## config.mk

```make
export PLATFORM = asap7
export DESIGN_NAME = pwm_capture_flat
export DESIGN_NICKNAME = d
export VERILOG_FILES = /design/src/rtl/pwm_pkg.sv /design/src/rtl/pwm_capture_if.sv /design/src/rtl/pwm_sync_edge.sv /design/src/rtl/pwm_capture.sv /design/src/flat_wrapper.sv
export SDC_FILE = /design/constraint.sdc
export NUM_CORES = 1
export LEC_CHECK = 0
export ABC_AREA = 1
export BUFFER_PORTS_ARGS = -buffer_cell BUFx2_ASAP7_75t_R
export CAP_MARGIN = 0
export CORE_UTILIZATION = 50
export CORNER = BC
export DETAILED_ROUTE_END_ITERATION = 10
export GPL_TIMING_DRIVEN = 1
export HOLD_SLACK_MARGIN = 10.0
export PLACE_DENSITY = 0.71
export SYNTH_ARGS = -nofsm -noshare
export SYNTH_HDL_FRONTEND = slang
export SYNTH_SLANG_ARGS = --single-unit
```

## constraint.sdc

```tcl
# times in ps, capacitances in fF
create_clock -name PCLK -period 480 [get_ports PCLK]
set_input_delay 96 -clock PCLK [delete_from_list [all_inputs] [get_ports PCLK]]
set_output_delay 96 -clock PCLK [all_outputs]
set_load 10 [all_outputs]
```

## src/rtl/pwm_pkg.sv

```systemverilog
// Shared types for the PWM capture path: FSM state encoding and default counter width.
// Latency: n/a (package only).
// Backpressure: n/a (package only).
package pwm_pkg;

   typedef enum logic [1:0] {
      IDLE = 2'd0,
      ARM  = 2'd1,
      HIGH = 2'd2,
      LOW  = 2'd3
   } state_t;

   localparam int CNT_W_DEF = 32;

   typedef logic [CNT_W_DEF-1:0] cnt_t;

endpackage

```

## src/rtl/pwm_capture_if.sv

```systemverilog
// Bundle of the PWM capture control inputs and measurement outputs.
// Latency: n/a (wiring only).
// Backpressure: none; results are strobed and held, there is no ready.
// Ports: pwm_in/enable/clear flow master->slave; period_o, pulse_o, sample_stb,
//        valid_o, timeout_o and stuck_level_o flow slave->master.
interface pwm_capture_if #(
   parameter int CNT_W = pwm_pkg::CNT_W_DEF
);
   logic             pwm_in;
   logic             enable;
   logic             clear;
   logic [CNT_W-1:0] period_o;
   logic [CNT_W-1:0] pulse_o;
   logic             sample_stb;
   logic             valid_o;
   logic             timeout_o;
   logic             stuck_level_o;

   modport master (
      output pwm_in, enable, clear,
      input  period_o, pulse_o, sample_stb, valid_o, timeout_o, stuck_level_o
   );

   modport slave (
      input  pwm_in, enable, clear,
      output period_o, pulse_o, sample_stb, valid_o, timeout_o, stuck_level_o
   );
endinterface

```

## src/rtl/pwm_sync_edge.sv

```systemverilog
// Synchronizes an async level input and flags its rising and falling edges.
// Latency: din edge -> rise_o/fall_o asserted after SYNC_STAGES clock edges, for one cycle.
// Backpressure: none; edges are combinational pulses, consumer must act that cycle.
// Ports: clk, rst_n (async active-low), din (async), sync_o, rise_o, fall_o.
module pwm_sync_edge #(
   parameter int SYNC_STAGES = 2
) (
   input  logic clk,
   input  logic rst_n,
   input  logic din,
   output logic sync_o,
   output logic rise_o,
   output logic fall_o
);
   logic [SYNC_STAGES-1:0] sync_q, sync_d;
   logic                   prev_q, prev_d;

   always_comb begin
      sync_d = {sync_q[SYNC_STAGES-2:0], din};
      prev_d = sync_q[SYNC_STAGES-1];
   end

   always_ff @(posedge clk or negedge rst_n) begin
      if (!rst_n) begin
         sync_q <= '0;
         prev_q <= 1'b0;
      end else begin
         sync_q <= sync_d;
         prev_q <= prev_d;
      end
   end

   assign sync_o = sync_q[SYNC_STAGES-1];
   assign rise_o = sync_o & ~prev_q;
   assign fall_o = ~sync_o & prev_q;
endmodule

```

## src/rtl/pwm_capture.sv

```systemverilog
// Measures period and high time of an async PWM input between successive rising edges.
// Latency: results update on the edge ending the rise-detect cycle (SYNC_STAGES+1 edges after pwm_in rises).
// Backpressure: none; each result is a one-cycle sample_stb with held period_o/pulse_o.
// Ports: PCLK, PRESETn (async active-low), bus (slave: pwm_in/enable/clear in, results out).
module pwm_capture
   import pwm_pkg::*;
#(
   parameter int               CNT_W       = CNT_W_DEF,
   parameter int               SYNC_STAGES = 2,
   parameter logic [CNT_W-1:0] TIMEOUT     = '1
) (
   input logic          PCLK,
   input logic          PRESETn,
   pwm_capture_if.slave bus
);
   localparam logic [CNT_W-1:0] CNT_ONE = {{(CNT_W-1){1'b0}}, 1'b1};

   state_t           state_q, state_d;
   logic [CNT_W-1:0] cnt_q, cnt_d;
   logic [CNT_W-1:0] hi_cnt_q, hi_cnt_d;
   logic [CNT_W-1:0] period_q, period_d;
   logic [CNT_W-1:0] pulse_q, pulse_d;
   logic             stb_q, stb_d;
   logic             valid_q, valid_d;
   logic             tmo_q, tmo_d;
   logic             stuck_q, stuck_d;

   logic             sync, rise, fall;
   logic             tmo_hit;
   logic [CNT_W-1:0] cnt_inc;

   pwm_sync_edge #(.SYNC_STAGES(SYNC_STAGES)) u_sync_edge (
      .clk    (PCLK),
      .rst_n  (PRESETn),
      .din    (bus.pwm_in),
      .sync_o (sync),
      .rise_o (rise),
      .fall_o (fall)
   );

   // Edges take priority over the timeout in every branch below, so tmo_hit alone
   // means "TIMEOUT reached with no edge this cycle".
   assign tmo_hit = (cnt_q == TIMEOUT);
   // Saturate so a fall landing exactly on TIMEOUT cannot wrap the counter in LOW.
   assign cnt_inc = tmo_hit ? cnt_q : cnt_q + CNT_ONE;

   always_ff @(posedge PCLK or negedge PRESETn) begin
      if (!PRESETn) state_q <= IDLE;
      else          state_q <= state_d;
   end

   always_comb begin
      state_d = state_q;
      if (bus.clear) begin
         state_d = bus.enable ? ARM : IDLE;
      end else if (!bus.enable) begin
         state_d = IDLE;
      end else begin
         case (state_q)
            IDLE: state_d = ARM;
            ARM:  if (rise) state_d = HIGH;
            HIGH: if (fall) state_d = LOW;  else if (tmo_hit) state_d = ARM;
            LOW:  if (rise) state_d = HIGH; else if (tmo_hit) state_d = ARM;
            default: state_d = IDLE;
         endcase
      end
   end

   always_comb begin
      cnt_d    = cnt_q;
      hi_cnt_d = hi_cnt_q;
      period_d = period_q;
      pulse_d  = pulse_q;
      stb_d    = 1'b0;
      valid_d  = valid_q;
      tmo_d    = tmo_q;
      stuck_d  = stuck_q;
      if (bus.clear) begin
         valid_d = 1'b0;
         tmo_d   = 1'b0;
         stuck_d = 1'b0;
      end else if (bus.enable) begin
         case (state_q)
            ARM: if (rise) cnt_d = CNT_ONE;
            HIGH: begin
               cnt_d = cnt_inc;
               if (fall) begin
                  hi_cnt_d = cnt_q;
               end else if (tmo_hit) begin
                  tmo_d   = 1'b1;
                  stuck_d = sync;
               end
            end
            LOW: begin
               if (rise) begin
                  period_d = cnt_q;
                  pulse_d  = hi_cnt_q;
                  stb_d    = 1'b1;
                  valid_d  = 1'b1;
                  cnt_d    = CNT_ONE;
               end else begin
                  cnt_d = cnt_inc;
                  if (tmo_hit) begin
                     tmo_d   = 1'b1;
                     stuck_d = sync;
                  end
               end
            end
            default: ;
         endcase
      end
   end

   always_ff @(posedge PCLK or negedge PRESETn) begin
      if (!PRESETn) begin
         cnt_q    <= '0;
         hi_cnt_q <= '0;
         period_q <= '0;
         pulse_q  <= '0;
         stb_q    <= 1'b0;
         valid_q  <= 1'b0;
         tmo_q    <= 1'b0;
         stuck_q  <= 1'b0;
      end else begin
         cnt_q    <= cnt_d;
         hi_cnt_q <= hi_cnt_d;
         period_q <= period_d;
         pulse_q  <= pulse_d;
         stb_q    <= stb_d;
         valid_q  <= valid_d;
         tmo_q    <= tmo_d;
         stuck_q  <= stuck_d;
      end
   end

   assign bus.period_o      = period_q;
   assign bus.pulse_o       = pulse_q;
   assign bus.sample_stb    = stb_q;
   assign bus.valid_o       = valid_q;
   assign bus.timeout_o     = tmo_q;
   assign bus.stuck_level_o = stuck_q;
endmodule

```

## src/flat_wrapper.sv

```systemverilog
// flat-port wrapper written by rule: the top's interface ports become plain ports
module pwm_capture_flat import pwm_pkg::*;
#(
   parameter int               CNT_W       = CNT_W_DEF,
   parameter int               SYNC_STAGES = 2,
   parameter logic [CNT_W-1:0] TIMEOUT     = '1
)
  (PCLK, PRESETn, bus_pwm_in, bus_enable, bus_clear, bus_period_o, bus_pulse_o, bus_sample_stb, bus_valid_o, bus_timeout_o, bus_stuck_level_o);
  pwm_capture_if #(.CNT_W(CNT_W)) bus_i ();
  input logic PCLK;
  input logic PRESETn;
  input wire logic [$bits(bus_i.pwm_in)-1:0] bus_pwm_in;
  input wire logic [$bits(bus_i.enable)-1:0] bus_enable;
  input wire logic [$bits(bus_i.clear)-1:0] bus_clear;
  output wire logic [$bits(bus_i.period_o)-1:0] bus_period_o;
  output wire logic [$bits(bus_i.pulse_o)-1:0] bus_pulse_o;
  output wire logic [$bits(bus_i.sample_stb)-1:0] bus_sample_stb;
  output wire logic [$bits(bus_i.valid_o)-1:0] bus_valid_o;
  output wire logic [$bits(bus_i.timeout_o)-1:0] bus_timeout_o;
  output wire logic [$bits(bus_i.stuck_level_o)-1:0] bus_stuck_level_o;
  assign bus_i.pwm_in = bus_pwm_in;
  assign bus_i.enable = bus_enable;
  assign bus_i.clear = bus_clear;
  assign bus_period_o = bus_i.period_o;
  assign bus_pulse_o = bus_i.pulse_o;
  assign bus_sample_stb = bus_i.sample_stb;
  assign bus_valid_o = bus_i.valid_o;
  assign bus_timeout_o = bus_i.timeout_o;
  assign bus_stuck_level_o = bus_i.stuck_level_o;
  pwm_capture #(.CNT_W(CNT_W), .SYNC_STAGES(SYNC_STAGES), .TIMEOUT(TIMEOUT)) u_core (.PCLK(PCLK), .PRESETn(PRESETn), .bus(bus_i));
endmodule
```

After elaboration in Yosys (flattened, before gate mapping):

Index checks and enable logic that the tools add are counted.

* add/subtract/negate cells: 1
* multipliers: 0
* div/mod/pow operators: 0
* $lt $le $gt $ge: 0
* equality and inequality tests: 8
* shift operators: 0
* mux-type cells: 32
* bitwise logic cells: 5
* reduce and logical (&&, ||, !) cells: 11

Operator list (count)
* 2-to-1 mux 32 bit: 3
* case mux 32 bit (3 select lines): 1
* adder 32 x 1 -> 32 bit (second input constant): 1
* equality test 32 bit (second input constant): 1
* 2-to-1 mux 1 bit: 19
* AND reduction 4 bit: 4
* 2-to-1 mux 2 bit: 6
* case mux 2 bit (4 select lines): 1
* != test 3 bit (second input constant): 2
* nonzero test 2 bit: 3
* nonzero test 3 bit: 2
* equality test 2 bit (second input constant): 2
* != test 4 x 3 -> 1 bit (second input constant): 1
* case mux 1 bit (2 select lines): 2
* inverter 1 bit: 3
* AND reduction 3 bit: 1
* bitwise AND 1 bit: 2
* equality test 2 x 1 -> 1 bit (second input constant): 1
* zero test 2 bit: 1
* != test 2 x 1 -> 1 bit (second input constant): 1

* flip-flop bits (word level): 137
* latch bits: 0
* RAM bits: 0
* memory bits (read-only): 0
* bits of input ports: 5
* output and inout bits: 68
* logic and storage cells: 68
* memories: 0

Depth between registers and ports, before layout:

Gate-level depths: netlist of run 1.

* word-level depth: 6
* mapped depth: 10
* gate-level depth less buffers: 10

Cells and area by module:

Synthesis of run 1 repeated with hierarchy kept, for this count alone.

* cell total of the unflattened synthesis: 767
* area total of the unflattened synthesis: 105.865 um^2

By module, submodules not included
* pwm_capture: times used 1, cells an instance 758, area each 104.262 um^2, seq. area each 50.797 um^2
* pwm_sync_edge: times used 1, cells an instance 9, area each 1.604 um^2, seq. area each 1.137 um^2

Worst setup path after synthesis of run 1:

Ideal clock, no wire load.

* kind: input -> register
* start point: input bus_clear
* end point: register u_core.cnt_q[11]
* library setup time: 14.5 ps
* arrival time: 231.0 ps
* data required time: 465.5 ps
* slack: 234.4 ps
* stages: 8
* buffers on the path: 0
* cell sequence: INVx2 > NAND2x2 > AOI21x1 > NAND2x2 > NOR3x2 > NAND2x2 > AND2x2 > AND2x4

* cells in the longest elaborated chain, start to end: 2

Ends and longest elaborated chain
* start, declared: RTL line flat_wrapper.sv:14 `input wire logic [$bits(bus_i.clear)-1:0] bus_clear;`
* inverter 1 bit (no line)
* AND reduction 4 bit (no line)
* end signal, assigned: RTL line pwm_capture.sv:125 `cnt_q <= cnt_d;`
* end, declared: RTL line pwm_capture.sv:19 `logic [CNT_W-1:0] cnt_q, cnt_d;`

No other way between the ends.
A chain may end at the register's enable or synchronous reset.

Final worst setup path of run 1:

* start point: register u_core.u_sync_edge.prev_q
* end point: register u_core.cnt_q[11]

* cells in the longest elaborated chain, start to end: 4
* elaborated cells on any way between the ends: 6
* classes of those cells: eq/ne (1); mux (2); bitwise (2); reduce/logical (1)

Ends and longest elaborated chain
* start, declared: RTL line pwm_sync_edge.sv:16 `logic prev_q, prev_d;`
* start signal, assigned: RTL line pwm_sync_edge.sv:29 `prev_q <= prev_d;`
* inverter 1 bit (*): RTL line pwm_sync_edge.sv:34 `assign rise_o = sync_o & ~prev_q;`
* bitwise AND 1 bit (*): RTL line pwm_sync_edge.sv:34
* 2-to-1 mux 32 bit / != test 2 x 1 -> 1 bit (equally long branches)
* case mux 32 bit (3 select lines) / AND reduction 4 bit (equally long branches)

Every way passes the cells marked *; elsewhere a longest branch is shown, timed or not.

==> metrics, run 1 <==
CTS Buf Count 17; crit path DAT about 290 ps; gp weighted congestion 0.5336; peak supply drop 0.002866 V; worst path bufs/invs 2; Final ANT Viol Nets 0; # rows 51; total core area 191.1 sq um; period utilization 50.99%; gr usage total 8.600%; DIE AREA ~250 sq um; clk root buf BUFx4; routed wire length on M3 819 um; vias in the first global route around 5,800; reg2reg start u_core.u_sync_edge.prev_q$_DFF_PN0_; skew final about 4.3 ps; critical path class register to register; Layout area overhead 18.30%; Setup WS pre-CTS 178.6 ps; Critical R2R Capture u_core.cnt_q[11]$_DFFE_PN0P_; CP Launch Type register; HP Class register to register; drt wl/cell 1.689 um; register area share after synthesis 53.38%; post-route minimum period 244.8 ps; Die Span X 15.95 um; number of distinct library cells after synthesis 29; Worst Setup End Kind register; worst-margin pin slew 232.3 ps; Pre-Repair DR Iteration Count 5; RSZ-0062 raised after global routing no; flop2flop setup slack 235 ps; WHS Path Cells 1; WHS Endpoint u_core.u_sync_edge.sync_q[1]$_DFF_PN0_; I/O pins 73; DRT M2 WL roughly 660 um; CTS Hold Bufs 0; final wirelength 1687 um; PD cells 8800 mW/mm^2; Max Clk Rate between 4000 and 5000 MHz; register bit count reported by yosys approximately 140; Sink Count 137; final worst setup slack ~240 ps; Syn Inst Count a little under 700; beginning of the worst hold path u_core.u_sync_edge.sync_q[0]$_DFF_PN0_; share of cells above drive strength 1 19.51%; vias per cell around 6.2; H-Tree Depth 4; outcome completed; HPWL after DPL around 1200 um; clock tree buffer depth 2; Worst-path clk slew 13 ps; Post-Syn Area per Cell 0.1427 sq um; pin count of the biggest net entering global routing 87; Worst slew margin between 20% and 30%; Buffers on Ports 72; P_leak 53.61 nW; M4 wire length 154 um; slowest stage delay, CP 56 ps; first-pass GRT wire length approximately 2800 um; drt first-iter violations 147; Finish-stage setup viols 0; Fin. Hold Viols 0; CTS tree done; final setup TNS 0 ps; post-CTS sizing 0; worst r2r path cells 7; ant diodes 0; NumNets Final 889; # DRC 0; Most common cell on crit path INVx2; cell family with most CP delay simple AND/OR/NAND/NOR gates; Syn Std Cell Area 97.29 sq um; synthesis warning total 1; GRT overflow 0; Starting Density 50.91%; critical path peak fanout 18; CP required roughly 530 ps; worst skew pair latency 62 ps; Die H 15.95 um; CP cell instances INVx2 -> NOR2x2 -> NAND2x2 -> NOR2x1 -> INVx2 -> AND2x2 -> AND2x4; fin. max-slew vios 0; routed vias 6,237; Slowest-stage cell, CP INVx2; Post-CTS Setup Inserts 0; Max Cap Viol 0
==> flip-flops by register name (all words and copies together) (netlist names) <==
name and cells:
u_core.bus.period_o 32, u_core.bus.pulse_o 32, u_core.bus.sample_stb 1, u_core.bus.stuck_level_o 1, u_core.bus.timeout_o 1, u_core.bus.valid_o 1, u_core.cnt_q 32, u_core.hi_cnt_q 32
u_core.state_q 2, u_core.u_sync_edge.prev_q 1, u_core.u_sync_edge.sync_q 2
==> report_power, final <==
part	switching (W)	internal [W]
clock	0.000175	0.000284
combinational	0.000119	0.0000574
sequential	0.0000469	0.000330
total	0.000341	0.000671
==> cell families after synthesis <==
group	count (synthesis)	share of synthesized area [%]
compound gates	141	13.88
xor+xnor	1	0.1798
buf+inv	175	9.126
flops	137	53.38
other cells	1	0.04496
simple gates	227	23.39
==> metal layers <==
layer | global-route usage (%) | share of wire, % | vias up
M7 | 0 | 0 | -
M5 | 2.507 | 3.2 | 0
M4 | 2.698 | 9.1 | 58
M3 | 16.51 | 49 | 321
M1 | - | - | 2386
M2 | 20.73 | 39 | 3472
M6 | 0 | 0 | 0
==> final cells by class <==
cell class | count | area (sq um)
inverter | 144 | 6.430
tap | 102 | 2.974
fill | 1030 | 76.01
clock buffer | 24 | 4.768
clock inverter | 8 | 0.6561
tie | 137 | 5.992
sequential | 137 | 51.93
multi-input combinational | 369 | 36.44
timing repair buffer | 78 | 5.905
==> layout by cell type, fill, tap and decap left out, types with 4 or more instances in the layout <==
master,count
AND2x2,11
AND3x1,73
AO21x1,103
AOI211x1,4
AOI21x1,10
BUFx10,16
BUFx2,71
BUFx3,5
BUFx8,4
DFFASRHQNx1,137
INVx1,137
INVx2,6
INVx3,5
NAND2x1,26
NAND2x2,14
NOR2x1,71
NOR2x2,15
OA21x2,12
OAI21x1,11
TIEHIx1,137
==> synth_stat cells, drive strengths merged <==
cell type  instances  area, sq um
NAND3              3       0.6124
AND4               3       0.3062
OR4                3       0.3062
AOI211             4       0.6998
BUF               31        2.449
TIEHI              1      0.04374
INV              144        6.430
XNOR2              1       0.1750
OA211              1       0.1166
AND5               1       0.1166
AND3              73        6.386
NAND2             40        4.316
OAI21             11        1.283
DFFASRHQN        137        51.93
NOR2              86        8.398
AND2              13        1.254
NOR3               5        1.064
AO21             103        9.010
OA21              12        1.225
AOI21             10        1.166
==> how the worst max path moves through the flow <==
stage | to | cells past startpoint | from | slack (ps)
after floorplan | u_core.cnt_q[11]$_DFFE_PN0P_ | 8 | bus_clear | 234
final | u_core.cnt_q[11]$_DFFE_PN0P_ | 7 | u_core.u_sync_edge.prev_q$_DFF_PN0_ | 235
after CTS | u_core.cnt_q[2]$_DFFE_PN0P_ | 7 | u_core.u_sync_edge.prev_q$_DFF_PN0_ | 236
after global routing | u_core.cnt_q[11]$_DFFE_PN0P_ | 7 | u_core.u_sync_edge.prev_q$_DFF_PN0_ | 225
after global placement | u_core.cnt_q[11]$_DFFE_PN0P_ | 7 | bus_clear | 181
after detailed placement | u_core.cnt_q[11]$_DFFE_PN0P_ | 7 | bus_clear | 179
==> per-stage QoR <==
stage	area [sq um]	power, W	util, %	instances	hold WS, ps
final	115.1	0.001013	60.23	999	31.67
after global routing	115.1	0.001042	60.23	999	28.62
after CTS	115.1	0.001018	60.23	999	31.24
after detailed placement	109.7	0.0005593	57.39	967	32.07
after global placement	109.7	0.0005576	57.39	967	31.43
after floorplan	103.2	0.0005269	-	818	30.83
Note: power is estimated with default switching activity, not from simulation.
==> run 2, diff against run 1 <==
--- a/config.mk
+++ b/config.mk
@@ -5,7 +5,7 @@
 export SDC_FILE = /design/constraint.sdc
 export NUM_CORES = 1
 export LEC_CHECK = 0
-export ABC_AREA = 1
+export ABC_AREA = 0
 export BUFFER_PORTS_ARGS = -buffer_cell BUFx2_ASAP7_75t_R
 export CAP_MARGIN = 0
 export CORE_UTILIZATION = 50
@@ -13,7 +13,7 @@
 export DETAILED_ROUTE_END_ITERATION = 10
 export GPL_TIMING_DRIVEN = 1
 export HOLD_SLACK_MARGIN = 10.0
-export PLACE_DENSITY = 0.71
+export PLACE_DENSITY = 0.74
 export SYNTH_ARGS = -nofsm -noshare
 export SYNTH_HDL_FRONTEND = slang
 export SYNTH_SLANG_ARGS = --single-unit
==> constraint.sdc (replaced) <==
# times in ps, capacitances in fF
create_clock -name PCLK -period 210 [get_ports PCLK]
set_input_delay 42 -clock PCLK [delete_from_list [all_inputs] [get_ports PCLK]]
set_output_delay 42 -clock PCLK [all_outputs]
set_load 10 [all_outputs]
==> metrics, run 2 <==
outcome complete, but fails checks (was completed); failing checks setup timing; Finish-stage setup viols 35 (was 0); GRT overflow 0 (unchanged); Yosys top cell by area DFFASRHQNx1 (unchanged); worst r2r path cells 8 (was 7); Worst Setup End Kind register (unchanged); DIE AREA 244.0 sq um (was 254.4 sq um); NumNets Final 894 (was 889); register area share after synthesis 56.00% (was 53.38%); CP startpoint u_core.cnt_q[19]$_DFFE_PN0P_ (was u_core.u_sync_edge.prev_q$_DFF_PN0_); HP Class input pin to register (was register to register); CP Launch Type register (unchanged); number of distinct library cells after synthesis 33 (was 29); Combinational Power Share 22.8% (was 17.5%); WHS Path Cells 4 (was 1); Syn Inst Count 593 (was 682); Sink Count 137 (unchanged); fill count 940 (was 1,030); vias per cell 6.431 (was 6.243); PD cells 20,220 mW/mm^2 (was 8800 mW/mm^2); Most common cell on crit path OR4x2 (was INVx2); Post-Syn Area per Cell 0.1564 sq um (was 0.1427 sq um); gp weighted congestion 0.5633 (was 0.5336); H-Tree Depth 4 (unchanged); Sw Ratio 34.59% (was 33.71%); peak supply drop 0.007679 V (was 0.002866 V); RSZ-0062 raised after global routing yes (was no); pin count of the biggest net entering global routing 29 (was 87); M4 GRT Util 2.769% (was 2.698%); Starting Density 50.69% (was 50.91%); Syn Std Cell Area 92.74 sq um (was 97.29 sq um); final wirelength 1769 um (was 1687 um); Yosys top cell area share 56.00% (was 53.38%); WHS Endpoint u_core.u_sync_edge.sync_q[0]$_DFF_PN0_ (was u_core.u_sync_edge.sync_q[1]$_DFF_PN0_); Final Total Pwr 0.002426 W (was 0.001013 W); flop2flop setup slack -21 ps (was 235 ps); clk root buf BUFx4 (unchanged); CP required 257 ps (was 526 ps); Cell Int Power 0.001587 W (was 0.0006714 W); HPWL after DPL 1320 um (was 1214 um); power share of the clock group 39.9% (was 45.4%); commonest non-fill, non-tap cells in the layout DFFASRHQNx1, TIEHIx1, INVx1 (was INVx1, DFFASRHQNx1, TIEHIx1); ant diodes 0 (unchanged); slowest stage delay, CP 44 ps (was 56 ps); M2 GRT Util 21.76% (was 20.73%); Final ANT Viol Nets 0 (unchanged); Slowest-stage cell, CP DFFASRHQNx1 (was INVx2); P_leak 65.66 nW (was 53.61 nW); vias in the first global route 5,935 (was 5,752); Sequential Power Share 37.2% (about the same); register bit count reported by yosys 137 (unchanged); CTS tree done (unchanged); skew final 3.770 ps (was 4.252 ps); crit path DAT 278 ps (was 291 ps); # rows 50 (was 51); Layout area overhead 29.40% (was 18.30%); CTS Buf Count 17 (unchanged); share of cells above drive strength 1 37.47% (was 19.51%); CP cell instances OR4x2 -> OR4x2 -> NOR3x2 -> BUFx6f -> AOI211x1 -> AND3x1 -> BUFx3 -> NOR3x1 (was INVx2 -> NOR2x2 -> NAND2x2 -> NOR2x1 -> INVx2 -> AND2x2 -> AND2x4); Die Span X 15.62 um (was 15.95 um); critical path peak fanout 7 (was 18); drt first-iter violations 162 (was 147); Worst-path clk slew 12 ps (was 13 ps); beginning of the worst hold path bus_pwm_in (was u_core.u_sync_edge.sync_q[0]$_DFF_PN0_); I/O pins 73 (unchanged); gr usage total 9.127% (was 8.600%); synthesis warning total 1 (unchanged); fraction of registers with async set/reset 100.0% (unchanged); first-pass GRT wire length 2887 um (was 2781 um); GR Util M3 18.22% (was 16.51%); fin. max-slew vios 0 (unchanged); Buffers on Ports 72 (unchanged); total net switching power 0.0008392 W (was 0.0003414 W); reg2reg start u_core.cnt_q[19]$_DFFE_PN0P_ (was u_core.u_sync_edge.prev_q$_DFF_PN0_); routed vias 6,444 (was 6,237); Most Used Layer, Global Route M2 (unchanged); top_reg_cell synth DFFASRHQNx1 (unchanged); Max Cap Viol 0 (unchanged); total core area 183.0 sq um (was 191.1 sq um); Die H 15.62 um (was 15.95 um); final worst setup slack -20.86 ps (was 235.2 ps); worst skew pair latency 63 ps (was 62 ps); largest cells by area after synthesis DFFASRHQNx1, OA21x2, NAND2x1 (was DFFASRHQNx1, AO21x1, AND3x1); Critical R2R Capture u_core.cnt_q[13]$_DFFE_PN0P_ (was u_core.cnt_q[11]$_DFFE_PN0P_); period utilization 109.9% (was 50.99%); clock tree buffer depth 2 (unchanged); most numerous cell in the Yosys netlist DFFASRHQNx1; Fin. Hold Viols 0 (unchanged); commonest cells in the netlist DFFASRHQNx1, INVx1, OA21x2 (was DFFASRHQNx1, INVx1, AO21x1); critical path class register to register (unchanged); Max Clk Rate 4332 MHz (was 4086 MHz); Setup WS pre-CTS -14.21 ps (was 178.6 ps); Pre-Repair DR Iteration Count 4 (was 5); drt wl/cell 1.765 um (was 1.689 um); # DRC 0 (unchanged); post-route minimum period 230.9 ps (was 244.8 ps); Worst slew margin 74.19% (was 27.41%); worst-margin pin slew 82.61 ps (was 232.3 ps)
==> run 2: cell types whose count changed in the layout (fill, tap and decap cells not counted), moves of 20 or more <==
| cell | change |
|---|---|
| OA21x2 | +62 |
| AND3x1 | -39 |
| AOI21x1 | +20 |
| NAND2x1 | +46 |
| INVx1 | -53 |
| NOR2x1 | -68 |
| BUFx3 | +67 |
| BUFx6f | +21 |
| OR3x1 | +24 |
| AO21x1 | -95 |
==> run 2: what timing repair did <==
item                       in CTS  in global routing
gates resized for setup         4                  0
hold buffers                   10                  0
setup buffers                   8                  1
hold endpoints to repair       29                  0
pin swaps                      21                  7
cloned                          2                  0
setup endpoints to repair      35                 36
==> run 2: metrics by stage <==
stage	utilization [%]	area [sq um]	hold slack [ps]	std cells	TNS, ps
2_1_floorplan	-	98.75	25.10	729	-635.3
3_3_place_gp	61.51	112.5	31.16	949	-297.9
3_5_place_dp	61.51	112.5	32.68	949	-416.0
4_1_cts	65.54	119.9	12.44	1001	-366.9
5_1_grt	65.59	120.0	11.44	1002	-536.5
6_report	65.59	120.0	13.80	1002	-418.8
==> run 2: worst max path at each step <==
| stage | end | cells after the start |
|---|---|---|
| 6_report | u_core.cnt_q[13]$_DFFE_PN0P_ | 8 |
| 5_1_grt | u_core.cnt_q[13]$_DFFE_PN0P_ | 8 |
| 4_1_cts | u_core.cnt_q[13]$_DFFE_PN0P_ | 8 |
| 3_5_place_dp | u_core.cnt_q[24]$_DFFE_PN0P_ | 7 |
| 3_3_place_gp | u_core.cnt_q[24]$_DFFE_PN0P_ | 7 |
| 2_1_floorplan | u_core.cnt_q[24]$_DFFE_PN0P_ | 7 |
==> run 2: worst max-delay path: cells and delay by family, from the launching register on <==
kind                   cells  cell delay, ps
AO/OA/AOI/OAI              1              18
buffers and inverters      2              32
AND/OR/NAND/NOR            5             118
flip-flops                 1              44
==> run 2: final cells by class <==
cell class	instances	area (sq um)	area share, %
clock inverters	14	1.997	1.664
clock buffers	18	3.543	2.952
well taps	100	2.916	2.430
flip-flops and latches	137	51.93	43.28
inverters	84	3.674	3.062
multi-input cells	336	34.39	28.66
tie cells	137	5.992	4.993
repair buffers	176	15.56	12.96
==> run 2: kinds of logic (layout without fill, tap and decap cells) <==
kind of cell / after synthesis / in the layout / share of synthesized area (%)
xor+xnor: 9 / 9 / 1.556
other cells: 1 / 137 / 0.04716
buf+inv: 120 / 292 / 7.216
flops: 137 / 137 / 56.00
simple gates: 183 / 184 / 18.41
compound gates: 143 / 143 / 16.77
==> run 2: layer usage <==
metal	wire length (um)	vias up
M1	-	2403
M2	648	3592
M3	896	384
M4	184	63
M5	38	2
M6	0	0
M7	0	-
==> run 2: power groups by stage <==
| stage | Combinational (W) | Sequential [W] | Clock [W] |
|---|---|---|---|
| 2_1_floorplan | 0.000362 | 0.000945 | 0 |
| 3_3_place_gp | 0.000531 | 0.000918 | 0 |
| 3_5_place_dp | 0.000535 | 0.000921 | 0 |
| 4_1_cts | 0.000552 | 0.000904 | 0.000976 |
| 5_1_grt | 0.000573 | 0.000907 | 0.00101 |
| 6_report | 0.000554 | 0.000904 | 0.000969 |
==> run 3, diff against run 2 <==
--- a/config.mk
+++ b/config.mk
@@ -6,14 +6,15 @@
 export NUM_CORES = 1
 export LEC_CHECK = 0
 export ABC_AREA = 0
-export BUFFER_PORTS_ARGS = -buffer_cell BUFx2_ASAP7_75t_R
 export CAP_MARGIN = 0
 export CORE_UTILIZATION = 50
 export CORNER = BC
 export DETAILED_ROUTE_END_ITERATION = 10
+export DONT_BUFFER_PORTS = 1
 export GPL_TIMING_DRIVEN = 1
 export HOLD_SLACK_MARGIN = 10.0
-export PLACE_DENSITY = 0.74
+export PLACE_DENSITY = 0.7
+export SLEW_MARGIN = 15
 export SYNTH_ARGS = -nofsm -noshare
 export SYNTH_HDL_FRONTEND = slang
 export SYNTH_SLANG_ARGS = --single-unit
==> metrics, run 3 (synthesis gave the netlist of run 2 again) <==
outcome complete, but fails checks (unchanged); failing checks setup timing (unchanged); M4 GRT Util 3.188% (was 2.769%); skew final 4.016 ps (was 3.770 ps); beginning of the worst hold path bus_pwm_in (unchanged); Most common cell on crit path OR4x2 (unchanged); fin area 113.0 sq um (was 120.0 sq um); # rows 50 (unchanged); Finish-stage setup viols 33 (was 35); routed vias 6,080 (was 6,444); CP required 256 ps (was 257 ps); gp weighted congestion 0.5753 (was 0.5633); share of cells above drive strength 1 31.24% (was 37.47%); CP cell instances OR4x2 -> OR4x2 -> NOR3x2 -> BUFx6f -> AOI211x1 -> XNOR2x2 -> AND2x2 (was OR4x2 -> OR4x2 -> NOR3x2 -> BUFx6f -> AOI211x1 -> AND3x1 -> BUFx3 -> NOR3x1); Worst-path clk slew 12 ps (about the same); Final Total Pwr 0.002455 W (was 0.002426 W); pin count of the biggest net entering global routing 138 (was 29); final wirelength 1708 um (was 1769 um); GR Util M3 17.07% (was 18.22%); P_leak 60.52 nW (was 65.66 nW); HP Class input pin to register (unchanged); # DRC 0 (unchanged); period utilization 107.7% (was 109.9%); Slowest-stage cell, CP DFFASRHQNx1 (unchanged); critical path peak fanout 6 (was 7); Buffers on Ports 0 (was 72); clk root buf BUFx4 (unchanged); first-pass GRT wire length 2757 um (was 2887 um); cell area after placement 104.8 sq um (was 112.5 sq um); WHS Path Cells 4 (unchanged); Worst Setup End Kind register (unchanged); Worst slew margin 23.15% (was 74.19%); worst skew pair latency 62 ps (was 63 ps); fill count 957 (was 940); final setup TNS -291.8 ps (was -418.8 ps); slowest stage delay, CP 43 ps (was 44 ps); worst r2r path cells 7 (was 8); commonest non-fill, non-tap cells in the layout DFFASRHQNx1, TIEHIx1, INVx1 (unchanged); critical path class register to register (unchanged); clock tree buffer depth 2 (unchanged); Die Span X 15.62 um (unchanged); Pre-Repair DR Iteration Count 4 (unchanged); Starting Density 50.69% (unchanged); M2 GRT Util 21.00% (was 21.76%); HPWL after DPL 1207 um (was 1320 um); vias in the first global route 5,560 (was 5,935); Setup WS pre-CTS -14.63 ps (was -14.21 ps); Most Used Layer, Global Route M2 (unchanged); CTS Buf Count 17 (unchanged); drt first-iter violations 216 (was 162); hold_ws 14.59 ps (was 13.80 ps); final worst setup slack -16.09 ps (was -20.86 ps); GRT overflow 0 (unchanged); I/O pins 73 (unchanged); peak supply drop 0.007125 V (was 0.007679 V); CTS tree done (unchanged); flop2flop setup slack -16 ps (was -21 ps); area of the multi-input gates 34.53 sq um (was 34.39 sq um); Layout area overhead 21.85% (was 29.40%); RSZ-0062 raised after global routing yes (unchanged); reg2reg start u_core.cnt_q[18]$_DFFE_PN0P_ (was u_core.cnt_q[19]$_DFFE_PN0P_); Sink Count 137 (unchanged); Max Cap Viol 0 (unchanged); drt wl/cell 1.871 um (was 1.765 um); Final ANT Viol Nets 0 (unchanged); NumNets Final 805 (was 894); Max Clk Rate 4423 MHz (was 4332 MHz); crit path DAT 272 ps (was 278 ps); CP Launch Type register (unchanged); total core area 183.0 sq um (unchanged); PD cells 21,720 mW/mm^2 (was 20,220 mW/mm^2); WHS Endpoint u_core.u_sync_edge.sync_q[0]$_DFF_PN0_ (unchanged); DIE AREA 244.0 sq um (unchanged); Critical R2R Capture u_core.cnt_q[12]$_DFFE_PN0P_ (was u_core.cnt_q[13]$_DFFE_PN0P_); register area 51.93 sq um (unchanged); H-Tree Depth 4 (unchanged); Fin. Hold Viols 0 (unchanged); fin. max-slew vios 0 (unchanged); post-route minimum period 226.1 ps (was 230.9 ps); worst-margin pin slew 245.9 ps (was 82.61 ps); Die H 15.62 um (unchanged); gr usage total 8.739% (was 9.127%); vias per cell 6.659 (was 6.431); ant diodes 0 (unchanged)
run 3: changes by cell type in the layout (fill, tap and decap cells not counted), moves of 2 or more:
cell,change
BUFx3,-18
BUFx12,+3
BUFx2,-65
INVx5,-4
INVx3,+2
BUFx6f,-9
CKINVDCx5p33,-2
BUFx8,+4
run 3: timing repair:
item | 4_1_cts | 5_1_grt
setup buffers | 3 | 1
pin swaps | 28 | 14
gates cloned | 2 | 0
hold buffers | 15 | 2
endpoints found under the hold margin | 145 | 47
endpoints found under the setup margin | 34 | 51
run 3: per-layer routing:
metal	up-vias	wire (um)	share of wire, %
M1	2225	-	-
M4	63	185	11
M3	349	838	49
M2	3443	641	38
M5	0	43	2.5
M7	-	0	0
M6	0	0	0
run 3: how the worst max path moves through the flow:
stage | startpoint | depth (start not counted) | slack, ps | to
after floorplan | u_core.cnt_q[3]$_DFFE_PN0P_ | 7 | -37 | u_core.cnt_q[24]$_DFFE_PN0P_
after global placement | u_core.cnt_q[6]$_DFFE_PN0P_ | 6 | -11 | u_core.cnt_q[27]$_DFFE_PN0P_
after detailed placement | u_core.cnt_q[6]$_DFFE_PN0P_ | 6 | -15 | u_core.cnt_q[27]$_DFFE_PN0P_
after CTS | u_core.cnt_q[17]$_DFFE_PN0P_ | 7 | -16 | u_core.bus.stuck_level_o$_DFFE_PN0P_
after global routing | u_core.cnt_q[18]$_DFFE_PN0P_ | 7 | -18 | u_core.bus.stuck_level_o$_DFFE_PN0P_
final | u_core.cnt_q[18]$_DFFE_PN0P_ | 7 | -16 | u_core.cnt_q[12]$_DFFE_PN0P_
run 3: critical path, delay by kind of cell, from the launching register on:
kind | cells | cell delay, ps
and+or+nand+nor | 4 | 104
AOI/OAI and AO/OA | 1 | 18
DFF | 1 | 43
xor gates and xnor gates | 1 | 25
buffers and inverters | 1 | 18
run 3: area by class of cell:
| cell class | instances | area share (%) |
|---|---|---|
| clock buffer | 24 | 4.219 |
| clock inverter | 8 | 0.5806 |
| inverter | 84 | 3.251 |
| multi-input combinational | 336 | 30.55 |
| sequential | 137 | 45.96 |
| tap | 100 | 2.580 |
| tie | 137 | 5.303 |
| timing repair buffer | 87 | 7.560 |
run 3: stage by stage:
step | std cells | util, %
finish | 913 | 61.76
global route | 913 | 61.76
CTS | 909 | 61.33
detailed placement | 857 | 57.29
global placement | 857 | 57.29
floorplan | 729 | -
run 3: where the power goes:
group | switching (W) | internal (W) | total [W]
logic | 0.000332 | 0.000169 | 0.000501
clock network | 0.000398 | 0.000650 | 0.00105
registers | 0.0000442 | 0.000861 | 0.000905
